`config.mk`:
```
export PLATFORM = ihp-sg13g2
export DESIGN_NAME = uart_rx_flat
export DESIGN_NICKNAME = d
export VERILOG_FILES = /design/src/rtl/uart_rx_if.sv /design/src/rtl/uart_rx.sv /design/src/flat_wrapper.sv
export SDC_FILE = /design/constraint.sdc
export NUM_CORES = 1
export LEC_CHECK = 0
export BUFFER_PORTS_ARGS = -buffer_cell sg13g2_buf_2
export CELL_PAD_IN_SITES_DETAIL_PLACEMENT = 1
export CELL_PAD_IN_SITES_GLOBAL_PLACEMENT = 2
export CORE_ASPECT_RATIO = 0.9
export CORE_MARGIN = 30
export CORE_UTILIZATION = 33
export CTS_CLUSTER_SIZE = 8
export DETAILED_ROUTE_END_ITERATION = 7
export PLACE_DENSITY_LB_ADDON = 0.3
export REMOVE_ABC_BUFFERS = 1
export SYNTH_ARGS = -nofsm -noshare
export SYNTH_HDL_FRONTEND = slang
export SYNTH_SLANG_ARGS = --single-unit
```
`constraint.sdc`:
```
create_clock -name clk -period 1.5 [get_ports clk]
set_input_delay 0.15 -clock clk [delete_from_list [all_inputs] [get_ports clk]]
set_output_delay 0.15 -clock clk [all_outputs]
set_load 0.03 [all_outputs]
```
`src/rtl/uart_rx_if.sv`:
```
// Parallel-side and line-side signals of the serial receiver.
// The master modport is the receiver itself, which consumes the serial line
// and presents the received words. The slave modport is the other end: it
// drives the line and observes the received words.
interface uart_rx_if #(
    parameter int DATA_BITS = 8
);
    logic                 rx_i;
    logic [DATA_BITS-1:0] data_o;
    logic                 valid_o;
    logic                 frame_err_o;
    logic                 busy_o;

    modport master (
        input  rx_i,
        output data_o,
        output valid_o,
        output frame_err_o,
        output busy_o
    );

    modport slave (
        output rx_i,
        input  data_o,
        input  valid_o,
        input  frame_err_o,
        input  busy_o
    );
endinterface

```
`src/rtl/uart_rx.sv`:
```
// Oversampling 8N1-style serial receiver.
// The idle-high line is synchronised and the falling edge of the start bit is
// detected. The start bit is re-checked at its midpoint, and each data bit is
// then sampled one full bit period later (LSB first). The stop bit is checked
// at its midpoint. A good frame updates data_o with a one-cycle valid_o pulse.
// A low stop bit gives a one-cycle frame_err_o pulse and parks the receiver
// until the line returns high.
module uart_rx #(
    parameter int CLKS_PER_BIT = 16,
    parameter int DATA_BITS    = 8
) (
    input  logic     clk,
    input  logic     rst_n,
    uart_rx_if.master bus
);

    localparam int CW = $clog2(CLKS_PER_BIT);
    localparam int IW = $clog2(DATA_BITS + 1);
    localparam int H  = CLKS_PER_BIT / 2;

    localparam logic [CW-1:0] CNT_ZERO = {CW{1'b0}};
    localparam logic [CW-1:0] CNT_ONE  = CW'(1);
    localparam logic [CW-1:0] CNT_MID  = CW'(H - 1);
    localparam logic [CW-1:0] CNT_LAST = CW'(CLKS_PER_BIT - 1);
    localparam logic [IW-1:0] IDX_ZERO = {IW{1'b0}};
    localparam logic [IW-1:0] IDX_ONE  = IW'(1);
    localparam logic [IW-1:0] IDX_LAST = IW'(DATA_BITS - 1);

    typedef enum logic [2:0] {
        ST_IDLE  = 3'd0,
        ST_START = 3'd1,
        ST_DATA  = 3'd2,
        ST_STOP  = 3'd3,
        ST_BREAK = 3'd4
    } state_t;

    state_t               state_r;
    logic                 rx_meta_r;
    logic                 rx_sync_r;
    logic [CW-1:0]        cnt_r;
    logic [IW-1:0]        idx_r;
    logic [DATA_BITS-1:0] shift_r;
    logic [DATA_BITS-1:0] data_r;
    logic                 valid_r;
    logic                 ferr_r;

    // Two-flop synchroniser for the asynchronous line; resets to the idle level.
    always_ff @(posedge clk) begin
        if (!rst_n) begin
            rx_meta_r <= 1'b1;
            rx_sync_r <= 1'b1;
        end else begin
            rx_meta_r <= bus.rx_i;
            rx_sync_r <= rx_meta_r;
        end
    end

    // Frame FSM: the counter, bit index, shift register and registered output pulses.
    always_ff @(posedge clk) begin
        if (!rst_n) begin
            state_r <= ST_IDLE;
            cnt_r   <= CNT_ZERO;
            idx_r   <= IDX_ZERO;
            shift_r <= {DATA_BITS{1'b0}};
            data_r  <= {DATA_BITS{1'b0}};
            valid_r <= 1'b0;
            ferr_r  <= 1'b0;
        end else begin
            valid_r <= 1'b0;
            ferr_r  <= 1'b0;
            case (state_r)
                ST_IDLE: begin
                    cnt_r <= CNT_ZERO;
                    if (!rx_sync_r) begin
                        state_r <= ST_START;
                    end
                end
                ST_START: begin
                    // Re-check the start bit at its midpoint. From here on,
                    // every sample lands one full bit later.
                    if (cnt_r == CNT_MID) begin
                        cnt_r <= CNT_ZERO;
                        if (rx_sync_r) begin
                            state_r <= ST_IDLE;
                        end else begin
                            state_r <= ST_DATA;
                            idx_r   <= IDX_ZERO;
                        end
                    end else begin
                        cnt_r <= cnt_r + CNT_ONE;
                    end
                end
                ST_DATA: begin
                    if (cnt_r == CNT_LAST) begin
                        cnt_r   <= CNT_ZERO;
                        shift_r <= {rx_sync_r, shift_r[DATA_BITS-1:1]};
                        idx_r   <= idx_r + IDX_ONE;
                        if (idx_r == IDX_LAST) begin
                            state_r <= ST_STOP;
                        end
                    end else begin
                        cnt_r <= cnt_r + CNT_ONE;
                    end
                end
                ST_STOP: begin
                    // Decide at the stop midpoint and return straight away,
                    // so that a following start bit is not missed.
                    if (cnt_r == CNT_LAST) begin
                        cnt_r <= CNT_ZERO;
                        if (rx_sync_r) begin
                            data_r  <= shift_r;
                            valid_r <= 1'b1;
                            state_r <= ST_IDLE;
                        end else begin
                            ferr_r  <= 1'b1;
                            state_r <= ST_BREAK;
                        end
                    end else begin
                        cnt_r <= cnt_r + CNT_ONE;
                    end
                end
                ST_BREAK: begin
                    // A line held low must go high again before a new start is accepted.
                    cnt_r <= CNT_ZERO;
                    if (rx_sync_r) begin
                        state_r <= ST_IDLE;
                    end
                end
                default: begin
                    state_r <= ST_IDLE;
                    cnt_r   <= CNT_ZERO;
                end
            endcase
        end
    end

    assign bus.data_o      = data_r;
    assign bus.valid_o     = valid_r;
    assign bus.frame_err_o = ferr_r;
    assign bus.busy_o      = (state_r != ST_IDLE);

endmodule

```
`src/flat_wrapper.sv`:
```
// flat-port wrapper written by rule: the top's interface ports become plain ports
module uart_rx_flat 
#(
    parameter int CLKS_PER_BIT = 16,
    parameter int DATA_BITS    = 8
)
  (clk, rst_n, bus_rx_i, bus_data_o, bus_valid_o, bus_frame_err_o, bus_busy_o);
  uart_rx_if #(.DATA_BITS(DATA_BITS)) bus_i ();
  input  logic clk;
  input  logic rst_n;
  input wire logic [$bits(bus_i.rx_i)-1:0] bus_rx_i;
  output wire logic [$bits(bus_i.data_o)-1:0] bus_data_o;
  output wire logic [$bits(bus_i.valid_o)-1:0] bus_valid_o;
  output wire logic [$bits(bus_i.frame_err_o)-1:0] bus_frame_err_o;
  output wire logic [$bits(bus_i.busy_o)-1:0] bus_busy_o;
  assign bus_i.rx_i = bus_rx_i;
  assign bus_data_o = bus_i.data_o;
  assign bus_valid_o = bus_i.valid_o;
  assign bus_frame_err_o = bus_i.frame_err_o;
  assign bus_busy_o = bus_i.busy_o;
  uart_rx #(.CLKS_PER_BIT(CLKS_PER_BIT), .DATA_BITS(DATA_BITS)) u_core (.clk(clk), .rst_n(rst_n), .bus(bus_i));
endmodule
```
`ihp-sg13g2_excerpts/config.mk`:
```
# Excerpt of ihp-sg13g2/config.mk
# The design's config.mk overrides what is set with ?=.
export DONT_USE_CELLS += \
sg13g2_lgcp_1 \
sg13g2_sighold \
sg13g2_slgcp_1 \
sg13g2_dfrbp_2
export IO_PLACER_V ?= Metal2
export IO_PLACER_H ?= Metal3
export MIN_ROUTING_LAYER    ?= Metal2
export MAX_ROUTING_LAYER    ?= Metal5
```
`ihp-sg13g2_excerpts/tech.lef`:
```
# Excerpt of ihp-sg13g2/lef/sg13g2_tech.lef
LAYER Metal2
  TYPE ROUTING ;
  DIRECTION VERTICAL ;
  PITCH 0.48 ;
  WIDTH 0.20 ;
END Metal2
LAYER Metal3
  TYPE ROUTING ;
  DIRECTION HORIZONTAL ;
  PITCH 0.42 ;
  WIDTH 0.20 ;
END Metal3
LAYER Metal4
  TYPE ROUTING ;
  DIRECTION VERTICAL ;
  PITCH 0.48 ;
  WIDTH 0.20 ;
END Metal4
LAYER Metal5
  TYPE ROUTING ;
  DIRECTION HORIZONTAL ;
  PITCH 0.42 ;
  WIDTH 0.20 ;
END Metal5
# Excerpt of ihp-sg13g2/lef/sg13g2_stdcell.lef
SITE CoreSite
  CLASS CORE ;
  SIZE 0.48 BY 3.78 ;
END CoreSite
```
`ihp-sg13g2_excerpts/setRC.tcl`:
```
# Excerpt of ihp-sg13g2/setRC.tcl
# Resistance in kohm and capacitance in pF, per um of wire. Final timing uses extracted values instead.
set_layer_rc -layer Metal2 -resistance 2.53519E-03 -capacitance 1.69121E-04
set_layer_rc -layer Metal3 -resistance 1.54329E-03 -capacitance 1.82832E-04
set_layer_rc -layer Metal4 -resistance 6.31424E-04 -capacitance 1.66454E-04
set_layer_rc -layer Metal5 -resistance 6.84051E-04 -capacitance 8.57431E-05
set_wire_rc -signal -resistance 2.07259E-03 -capacitance 1.73072E-04
set_wire_rc -clock -resistance 2.48603E-03 -capacitance 1.44812E-04
```
`ihp-sg13g2_excerpts/cells.lib`:
```
/* An excerpt, not the whole library; the values are those that the flow read. Cells: for some kinds
   of gate, the type with the most total area after synthesis (run 1). It also covers part of the
   worst setup path after layout (run 1). Delay tables are given for some arcs of that path, cut to
   the rows and columns near its slews and loads. Where several tables fit an arc's edges, the
   slowest sets its delay; tables that set no delay on this path are left out. Everything else is
   left out. */
/* ihp-sg13g2/lib/sg13g2_stdcell_typ_1p20V_25C.lib */
library (sg13g2_stdcell_typ_1p20V_25C) {
  delay_model : table_lookup;
  capacitive_load_unit (1,pf);
  leakage_power_unit : "1pW";
  time_unit : "1ns";
  voltage_unit : "1V";
  nom_temperature : 25;
  nom_voltage : 1.2;
  operating_conditions (sg13g2_stdcell_typ_1p20V_25C) {
    process : 1;
    temperature : 25;
    voltage : 1.2;
  }
  lu_table_template (TIMING_DELAY_7x7ds1) {
    variable_1 : input_net_transition;
    variable_2 : total_output_net_capacitance;
  }
  cell (sg13g2_a21oi_1) {
    area : 9.072;
    cell_leakage_power : 114.477;
    pin (Y) {
      direction : "output";
      function : "!((A1*A2)+B1)";
    }
    pin (A1) {
      direction : "input";
      capacitance : 0.00301392;
    }
    pin (A2) {
      direction : "input";
      capacitance : 0.00304949;
    }
    pin (B1) {
      direction : "input";
      capacitance : 0.00287829;
    }
  }
  cell (sg13g2_and2_1) {
    area : 9.072;
    pin (X) {
      direction : "output";
      function : "(A*B)";
      timing () {
        related_pin : "B";
        timing_sense : positive_unate;
        timing_type : combinational;
        cell_rise (TIMING_DELAY_7x7ds1) {
          index_1 ("0.0186, 0.0966");
          index_2 ("0.001, 0.0234");
          values ( \
            "0.0708644, 0.139707", \
            "0.101782, 0.171414" \
          );
        }
      }
    }
    pin (A) {
      direction : "input";
      capacitance : 0.00254256;
    }
    pin (B) {
      direction : "input";
      capacitance : 0.00253612;
    }
  }
  cell (sg13g2_and4_1) {
    area : 14.5152;
    pin (X) {
      direction : "output";
      function : "(A*B*C*D)";
      timing () {
        related_pin : "D";
        timing_sense : positive_unate;
        timing_type : combinational;
        cell_rise (TIMING_DELAY_7x7ds1) {
          index_1 ("0.0966, 0.174");
          index_2 ("0.001, 0.0234, 0.039");
          values ( \
            "0.167619, 0.250848, 0.296248", \
            "0.188147, 0.272422, 0.317811" \
          );
        }
      }
    }
    pin (A) {
      direction : "input";
      capacitance : 0.00236977;
    }
    pin (B) {
      direction : "input";
      capacitance : 0.00249579;
    }
    pin (C) {
      direction : "input";
      capacitance : 0.00249119;
    }
    pin (D) {
      direction : "input";
      capacitance : 0.00249915;
    }
  }
  cell (sg13g2_buf_1) {
    area : 7.2576;
    pin (X) {
      direction : "output";
      function : "A";
      timing () {
        related_pin : "A";
        timing_sense : positive_unate;
        timing_type : combinational;
        cell_fall (TIMING_DELAY_7x7ds1) {
          index_1 ("0.0186, 0.0966, 0.174");
          index_2 ("0.039, 0.0648, 0.108");
          values ( \
            "0.142774, 0.200168, 0.296146", \
            "0.177085, 0.234525, 0.330515", \
            "0.198522, 0.256115, 0.352066" \
          );
        }
      }
    }
    pin (A) {
      direction : "input";
      capacitance : 0.00226339;
    }
  }
  cell (sg13g2_dfrbpq_1) {
    area : 48.9888;
    cell_leakage_power : 510.516;
    pin (Q) {
      direction : "output";
      function : "IQ";
      timing () {
        related_pin : "CLK";
        timing_sense : non_unate;
        timing_type : rising_edge;
        cell_rise (TIMING_DELAY_7x7ds1) {
          index_1 ("0.0186, 0.0966");
          index_2 ("0.0234, 0.039");
          values ( \
            "0.221556, 0.264872", \
            "0.259702, 0.303134" \
          );
        }
      }
    }
    pin (CLK) {
      direction : "input";
      capacitance : 0.00276968;
    }
    pin (D) {
      direction : "input";
      capacitance : 0.00141962;
    }
    pin (RESET_B) {
      direction : "input";
      capacitance : 0.00508666;
    }
    ff (IQ,IQN) {
      clear : "RESET_B'";
      clocked_on : "CLK";
      next_state : "D";
    }
  }
  cell (sg13g2_mux2_1) {
    area : 18.144;
    cell_leakage_power : 246.339;
    pin (X) {
      direction : "output";
      function : "(!S*A0)+(S*A1)";
      timing () {
        related_pin : "S";
        timing_sense : negative_unate;
        timing_type : combinational;
        when : "(A0 * !A1)";
        cell_rise (TIMING_DELAY_7x7ds1) {
          index_1 ("0.174, 0.3294");
          index_2 ("0.001, 0.0234");
          values ( \
            "0.169573, 0.238893", \
            "0.198968, 0.268352" \
          );
        }
      }
    }
    pin (A0) {
      direction : "input";
      capacitance : 0.00278055;
    }
    pin (A1) {
      direction : "input";
      capacitance : 0.00288461;
    }
    pin (S) {
      direction : "input";
      capacitance : 0.00505031;
    }
  }
  cell (sg13g2_nand2b_1) {
    area : 9.072;
    cell_leakage_power : 128.618;
    pin (Y) {
      direction : "output";
      function : "!(!A_N*B)";
    }
    pin (A_N) {
      direction : "input";
      capacitance : 0.00224218;
    }
    pin (B) {
      direction : "input";
      capacitance : 0.00302537;
    }
  }
  cell (sg13g2_nand4_1) {
    area : 10.8864;
    pin (Y) {
      direction : "output";
      function : "!(A*B*C*D)";
      timing () {
        related_pin : "C";
        timing_sense : negative_unate;
        timing_type : combinational;
        cell_fall (TIMING_DELAY_7x7ds1) {
          index_1 ("0.0186, 0.0966, 0.174");
          index_2 ("0.001, 0.0234");
          values ( \
            "0.0791897, 0.257114", \
            "0.10484, 0.287102", \
            "0.122763, 0.31317" \
          );
        }
      }
    }
    pin (A) {
      direction : "input";
      capacitance : 0.00287103;
    }
    pin (B) {
      direction : "input";
      capacitance : 0.00301034;
    }
    pin (C) {
      direction : "input";
      capacitance : 0.00302907;
    }
    pin (D) {
      direction : "input";
      capacitance : 0.00299934;
    }
  }
}
```
======== Use of the excerpt's cells after synthesis (run 1) ========
cells by type
  cell type         number  area (um^2)
  dfrbpq_1          31      1518.7
  mux2_1            8       145.2
  nand2b_1          14      127.0
  a21oi_1           13      117.9
  and2_1            9       81.6
  nand4_1           4       43.5
  buf_1             3       21.8
  and4_1            1       14.5
  other types (20)  67      600.5
  total             150     2670.7

======== Cell delays on the worst setup path of the routed design (run 1) ========
Loads are pin plus wire capacitance. Wire resistance can move a delay away from a plain table lookup.
launch
  kind .................................... register -> register
  clock arrival at the launching flip-flop .. 0.2157 ns
arc by arc
  cell type  arc       edge in and out  wire delay to the input (ns)  slew at the input (ns)  fanout  load (pF)  cell delay (ns)
  dfrbpq_1   CLK -> Q  rise -> rise     0.0000                        0.0360                  8       0.0330     0.2565
  and4_1     D -> X    rise -> rise     0.0002                        0.1390                  3       0.0167     0.2376
  nand4_1    C -> Y    rise -> fall     0.0003                        0.0913                  1       0.0048     0.1337
  buf_1      A -> X    fall -> fall     0.0000                        0.0981                  8       0.0576     0.2181
  mux2_1     S -> X    fall -> rise     0.0004                        0.1822                  1       0.0040     0.1802
  and2_1     B -> X    rise -> rise     0.0000                        0.0355                  1       0.0042     0.0874
at the end point
  data arrival time ....................... 1.3301 ns
  data required time ...................... 1.6021 ns
  setup slack ............................. 0.2719 ns

==> results of run 1 <==
[worst max-delay path by stage]
stage,from,endpoint,depth (start not counted)
after detailed placement,u_core.cnt_r[3],u_core.bus.data_o[6],5
after CTS,u_core.cnt_r[3],u_core.bus.data_o[6],5
after global placement,u_core.cnt_r[3],u_core.bus.data_o[6],5
after global routing,u_core.cnt_r[3],u_core.shift_r[3],5
final,u_core.cnt_r[3],u_core.bus.data_o[0],5
after floorplan,u_core.cnt_r[3],u_core.bus.data_o[0],4
[cells by family (layout without fill, tap and decap cells)]
group / after synthesis / count (layout)
compound gates: 21 / 21
xor+xnor: 3 / 3
buf+inv: 13 / 40
flops: 31 / 31
mux: 8 / 8
other cells: 1 / 31
simple gates: 73 / 73
[final cells by class]
type                            count  area [um^2]
Clock inverter                      1        5.443
Tie cell                           31        225.0
Timing Repair Buffer               23        190.5
Inverter                            7        38.10
Clock buffer                        9        130.6
Fill cell                         565         4712
Sequential cell                    31         1519
Multi-Input combinational cell    105         1043
[cells in the final DEF (no fill, tap or decap), drive strengths merged]
cell type,count
nand3,4
a21oi,13
o21ai,3
nand2b,14
or4,1
xnor2,1
buf,32
nor2,12
xor2,2
or2,1
inv,8
nand2,16
and2,9
a22oi,2
or3,1
nor2b,3
mux2,8
a21o,1
a221oi,2
nand4,4
nor4,3
nor3,4
dfrbpq,31
and4,1
tiehi,31
[registers in the layout, indices dropped and copies added, names as in the netlist]
signal                  count
u_core.bus.frame_err_o      1
u_core.idx_r                4
u_core.shift_r              8
u_core.bus.valid_o          1
u_core.bus.data_o           8
u_core.rx_meta_r            1
u_core.state_r              3
u_core.rx_sync_r            1
u_core.cnt_r                4
[metal layers]
layer / GRT usage [%] / wire length (um)
Metal5: 0 / 0
Metal4: 0 / 34
Metal3: 4.985 / 2131
Metal2: 7.596 / 2500
[per-stage QoR]
step                setup slack (ps)  std cells  power (mW)  hold WS (ps)
floorplan                      254.6        174       1.151         223.3
global placement               310.6        197       1.163         256.7
detailed placement             276.1        197       1.164         260.9
CTS                            260.4        207       1.586         81.81
global route                   155.6        207       1.625         78.11
finish                         271.9        207       1.567         93.39
[report_power, final]
group,switching [mW],internal (mW)
Sequential,0.00269,1.12
Combinational,0.0234,0.00853
Clock,0.195,0.221
==> out/metrics.csv, run 1 <==
stage,metric,value,unit
status,outcome,"finished, final reports clean",
global_routing,grt_usage,3.083,%
final_layout,fin_area,3152,um^2
critical_path,crit_slowest_cell,dfrbpq_1,
floorplanning,die_x,154.8,um
yosys,synth-simple-area-share,24.19,%
detailed_routing,drt_drc_violations_left,0,
yosys,synth_compound_area_share,7.810,%
yosys,synth_commonest_cells,"dfrbpq_1, nand2_1, nand2b_1",
critical_path,end_kind,flip-flop,
global_routing,grt_pass1_wl,7.704,mm
cts,numCtsBuffers,9,
floorplanning,core,7864,um^2
detailed_routing,first_pass_iters,4,
floorplanning,ios,14,
detailed_routing,viasPerCell,5.401,
floorplanning,nWellTaps,0,
sta,rsz0062_at_grt,no,
pwr,power_density,497.3,nW/um^2
cts,clock_sinks,31,
yosys,synth_ff_type,dfrbpq_1,
critical_path,cpPeakStageDelay,260,ps
sta,slew_violations,0,
sta,hold_violations,0,
critical_path,reg2reg_from,u_core.cnt_r[3],
critical_path,worstRegToRegCells,5,
final_layout,final_core_util,40.08,%
detailed_routing,num_vias,1118,
pwr,peakVddDrop,2620,uV
detailed_routing,dr.first_iter.drc_count,42,
sta,worst_slew_pin_slew,241.6,ps
yosys,muxShareOfSynthArea,5.435,%
cts,post_cts_resized,0,
global_routing,first_global_vias,1253,
critical_path,crit_type,flip-flop to flip-flop,
sta,finClkSkew,5.182,ps
cts,tritoncts,built,
sta,fin_crit,1228,ps
critical_path,reg2reg_to,u_core.bus.data_o[0],
yosys,synthesis.area,2671,um^2
yosys,synth_most_common_cell,dfrbpq_1,
detailed_routing,ant_nets,0,
cts,ctsHoldBuffers,0,
yosys,synth_xor_area_share,1.630,%
sta,drv_fanout,0,
hold_path,hold_end,u_core.rx_meta_r,
critical_path,required,1600,ps
cts,h-tree-depth,3,
cts,cts_max_path_buffers,2,
yosys,synth_cells,150,
yosys,synth_area_per_cell,17.81,um^2
yosys,yosysSeqAreaShare,56.86,%
sta,final.setup.tns,0,ps
final_layout,syn_to_final_growth,18.00,%
sta,final.period_utilization,81.87,%
cts,clockRootBuffer,buf_4,
global_routing,grt_max_degree,9,
hold_path,hold_class,input port to flip-flop,
place,numPortBuffers,13,
cts,clkTransAtPathRegs,40,ps
critical_path,crit_path_max_fanout,8,
final_layout,fin_nets,211,
yosys,yosys.area.top_type,dfrbpq_1,
critical_path,crit_arrival,1330,ps
sta,max_freq,0.8143,GHz
yosys,ys_ff_latch,31,
yosys,yosysUniqueCellTypes,28,
floorplanning,std_cell_rows,22,
yosys,synth_area_leaders,"dfrbpq_1, mux2_1, nand2b_1, a21oi_1, nand2_1",
final_layout,n_antenna_cell,0,
sta,slew_headroom,90.37,%
critical_path,startpoint_type,flip-flop,
yosys,synth_comb_area_leader,simple AND/OR/NAND/NOR gates,
place,place_area,3016,um^2
floorplanning,start_util,33.96,%
job,maxCapViolations,0,
pwr,leakage,284.9,nW
place,dp_hpwl,3.601,mm
critical_path,critical_path_buf_inv_count,1,
cts,cts_setup_buffers,0,
place,place.gp.congestion,0.4901,
hold_path,hp-start,bus_rx_i,
critical_path,crit_chain,and4_1 -> nand4_1 -> buf_1 -> mux2_1 -> and2_1,
floorplanning,die_h,145.3,um
cts,clkLatencyLatePin,220,ps
critical_path,r2r_setup_slack,270,ps
global_routing,antenna_found_initial,0,
yosys,synth_top_cell_area_share,56.86,%
critical_path,critical_path.top_delay_family,simple AND/OR/NAND/NOR gates,
detailed_routing,wirelength,4.666,mm
sta,setup_viol_count_final,0,
hold_path,whs_path_depth,2,
final_layout,drive_gt1_share,11.11,%
floorplanning,dieArea,22500,um^2
global_routing,grt_overflow,0,
yosys,yosysWarningCount,1,
detailed_routing,wl_per_cell,22.54,um
(Power assumes the default switching activity.)
==> run 2: changes to the inputs <==
clock period = 1.3 ns   (was 1.5 ns; I/O delays follow)
==> out/metrics.csv, run 2 (synthesis results as in run 1) <==
stage,metric,value,unit,change
final_layout,fin_nets,214,,+1.4%
status,outcome,"finished, final reports clean",,
place,dp.cells,200,,+1.5%
critical_path,crit_type,flip-flop to flip-flop,,
cts,clockRootBuffer,buf_4,,
final_layout,multiInputGateArea,1043,um^2,unchanged
hold_path,hp-start,bus_rx_i,,
floorplanning,dieArea,22500,um^2,unchanged
global_routing,grt_pass1_wl,7.956,mm,+3.3%
detailed_routing,num_vias,1136,,+1.6%
critical_path,startpoint_type,flip-flop,,
critical_path,required,1400,ps,-200 ps
cts,cts_max_path_buffers,2,,unchanged
sta,worst_slack,112.1,ps,-159.9 ps
cts,post_cts_resized,0,,unchanged
sta,fin_crit,1188,ps,-40.15 ps
detailed_routing,first_pass_iters,4,,unchanged
global_routing,antenna_found_initial,0,,unchanged
sta,final.period_utilization,91.38,%,+9.5 points
global_routing,grt_usage,3.267,%,+0.18 points
place,place.gp.congestion,0.4871,,-0.61%
final_layout,final_cell_mix,"dfrbpq_1, tiehi, nand2_1, nand2b_1, buf_2",,
cts,ctsHoldBuffers,0,,unchanged
final_layout,syn_to_final_growth,19.50,%,
sta,max_freq,0.8418,GHz,+3.4%
global_routing,first_global_vias,1237,,-1.3%
floorplanning,nWellTaps,0,,unchanged
job,maxCapViolations,0,,unchanged
final_layout,drive_gt1_share,11.90,%,+0.79 points
final_layout,register_area,1519,um^2,unchanged
critical_path,crit_path_max_fanout,8,,unchanged
final_layout,fin_cells,210,,+1.4%
sta,worst_slew_pin_slew,249.7,ps,+8.125 ps
cts,h-tree-depth,3,,unchanged
critical_path,reg2reg_from,u_core.cnt_r[3],,
place,dp_hpwl,3.833,mm,+6.4%
critical_path,end_kind,flip-flop,,
pwr,peakVddDrop,9126,uV,+250%
global_routing,grt_max_degree,9,,unchanged
detailed_routing,viasPerCell,5.410,,+0.16%
critical_path,crit_arrival,1290,ps,-40 ps
hold_path,hold_class,input port to flip-flop,,
sta,hold_violations,0,,unchanged
cts,clkLatencyLatePin,230,ps,about the same
detailed_routing,wl_per_cell,23.67,um,+5.0%
floorplanning,ios,14,,unchanged
sta,holdWs,63.90,ps,-29.49 ps
final_layout,fillers,561,,-0.71%
cts,cts_setup_buffers,0,,unchanged
floorplanning,core,7864,um^2,unchanged
sta,slew_violations,0,,unchanged
pwr,p_total,1.815,mW,+16%
detailed_routing,dr.first_iter.drc_count,47,,+12%
place,numPortBuffers,13,,unchanged
critical_path,crit_start,u_core.cnt_r[3],,
detailed_routing,ant_nets,0,,unchanged
floorplanning,die_h,145.3,um,unchanged
cts,numCtsBuffers,9,,unchanged
sta,setup_viol_count_final,0,,unchanged
detailed_routing,drt_drc_violations_left,0,,unchanged
pwr,leakage,284.0,nW,-0.32%
detailed_routing,wirelength,4.971,mm,+6.5%
cts,clock_sinks,31,,unchanged
sta,rsz0062_at_grt,no,,
cts,clkTransAtPathRegs,40,ps,about the same
sta,slew_headroom,90.04,%,-0.32 points
place,dp_slack,130.2,ps,-146.0 ps
final_layout,n_antenna_cell,0,,unchanged
floorplanning,std_cell_rows,22,,unchanged
pwr,power_density,568.7,nW/um^2,+14%
global_routing,grt_overflow,0,,unchanged
floorplanning,die_x,154.8,um,unchanged
sta,drv_fanout,0,,unchanged
sta,final.setup.tns,0,ps,unchanged
cts,tritoncts,built,,
sta,finClkSkew,8.854,ps,+3.671 ps
floorplanning,start_util,33.96,%,unchanged
==> run 2: area by class of cell <==
cell class,count,area share (%)
Sequential cell,31,47.58
Multi-Input combinational cell,105,32.69
Timing Repair Buffer,26,7.220
Tie cell,31,7.049
Clock buffer,9,4.093
Inverter,7,1.194
Clock inverter,1,0.1706
==> run 2: path summary, 6_finish.rpt <==
check / to / depth (start not counted) / slack [ps]
hold / removal: u_core.rx_meta_r / 2 / 60
setup reg to reg: u_core.bus.data_o[6] / 5 / 110
hold reg to reg: u_core.rx_sync_r / 1 / 280
setup / recovery: u_core.bus.data_o[6] / 5 / 110
==> run 2: critical path, cell delays in order, from the launching register on <==
cell	delay, ps
dfrbpq_1	260
and4_1	230
nand4_1	130
buf_2	180
mux2_1	170
and2_1	90
==> run 2: routing by layer <==
| layer | wire [um] | GRT usage [%] | vias to the layer above |
|---|---|---|---|
| Metal3 | 2265 | 5.063 | 5 |
| Metal5 | 0 | 0 | - |
| Metal4 | 14 | 0 | 0 |
| Metal1 | - | - | 618 |
| Metal2 | 2691 | 8.330 | 513 |
==> run 2: where the power goes <==
group          internal [mW]  switching, mW  total (mW)
Clock                  0.255          0.230       0.485
Combinational         0.0103         0.0273      0.0376
Sequential              1.29        0.00386        1.29
==> run 2: per-stage QoR <==
stage	cell area [um^2]	utilization, %
detailed placement	3055	38.86
global placement	3055	38.86
finish	3192	40.59
floorplan	2825	-
global route	3192	40.59
CTS	3192	40.59
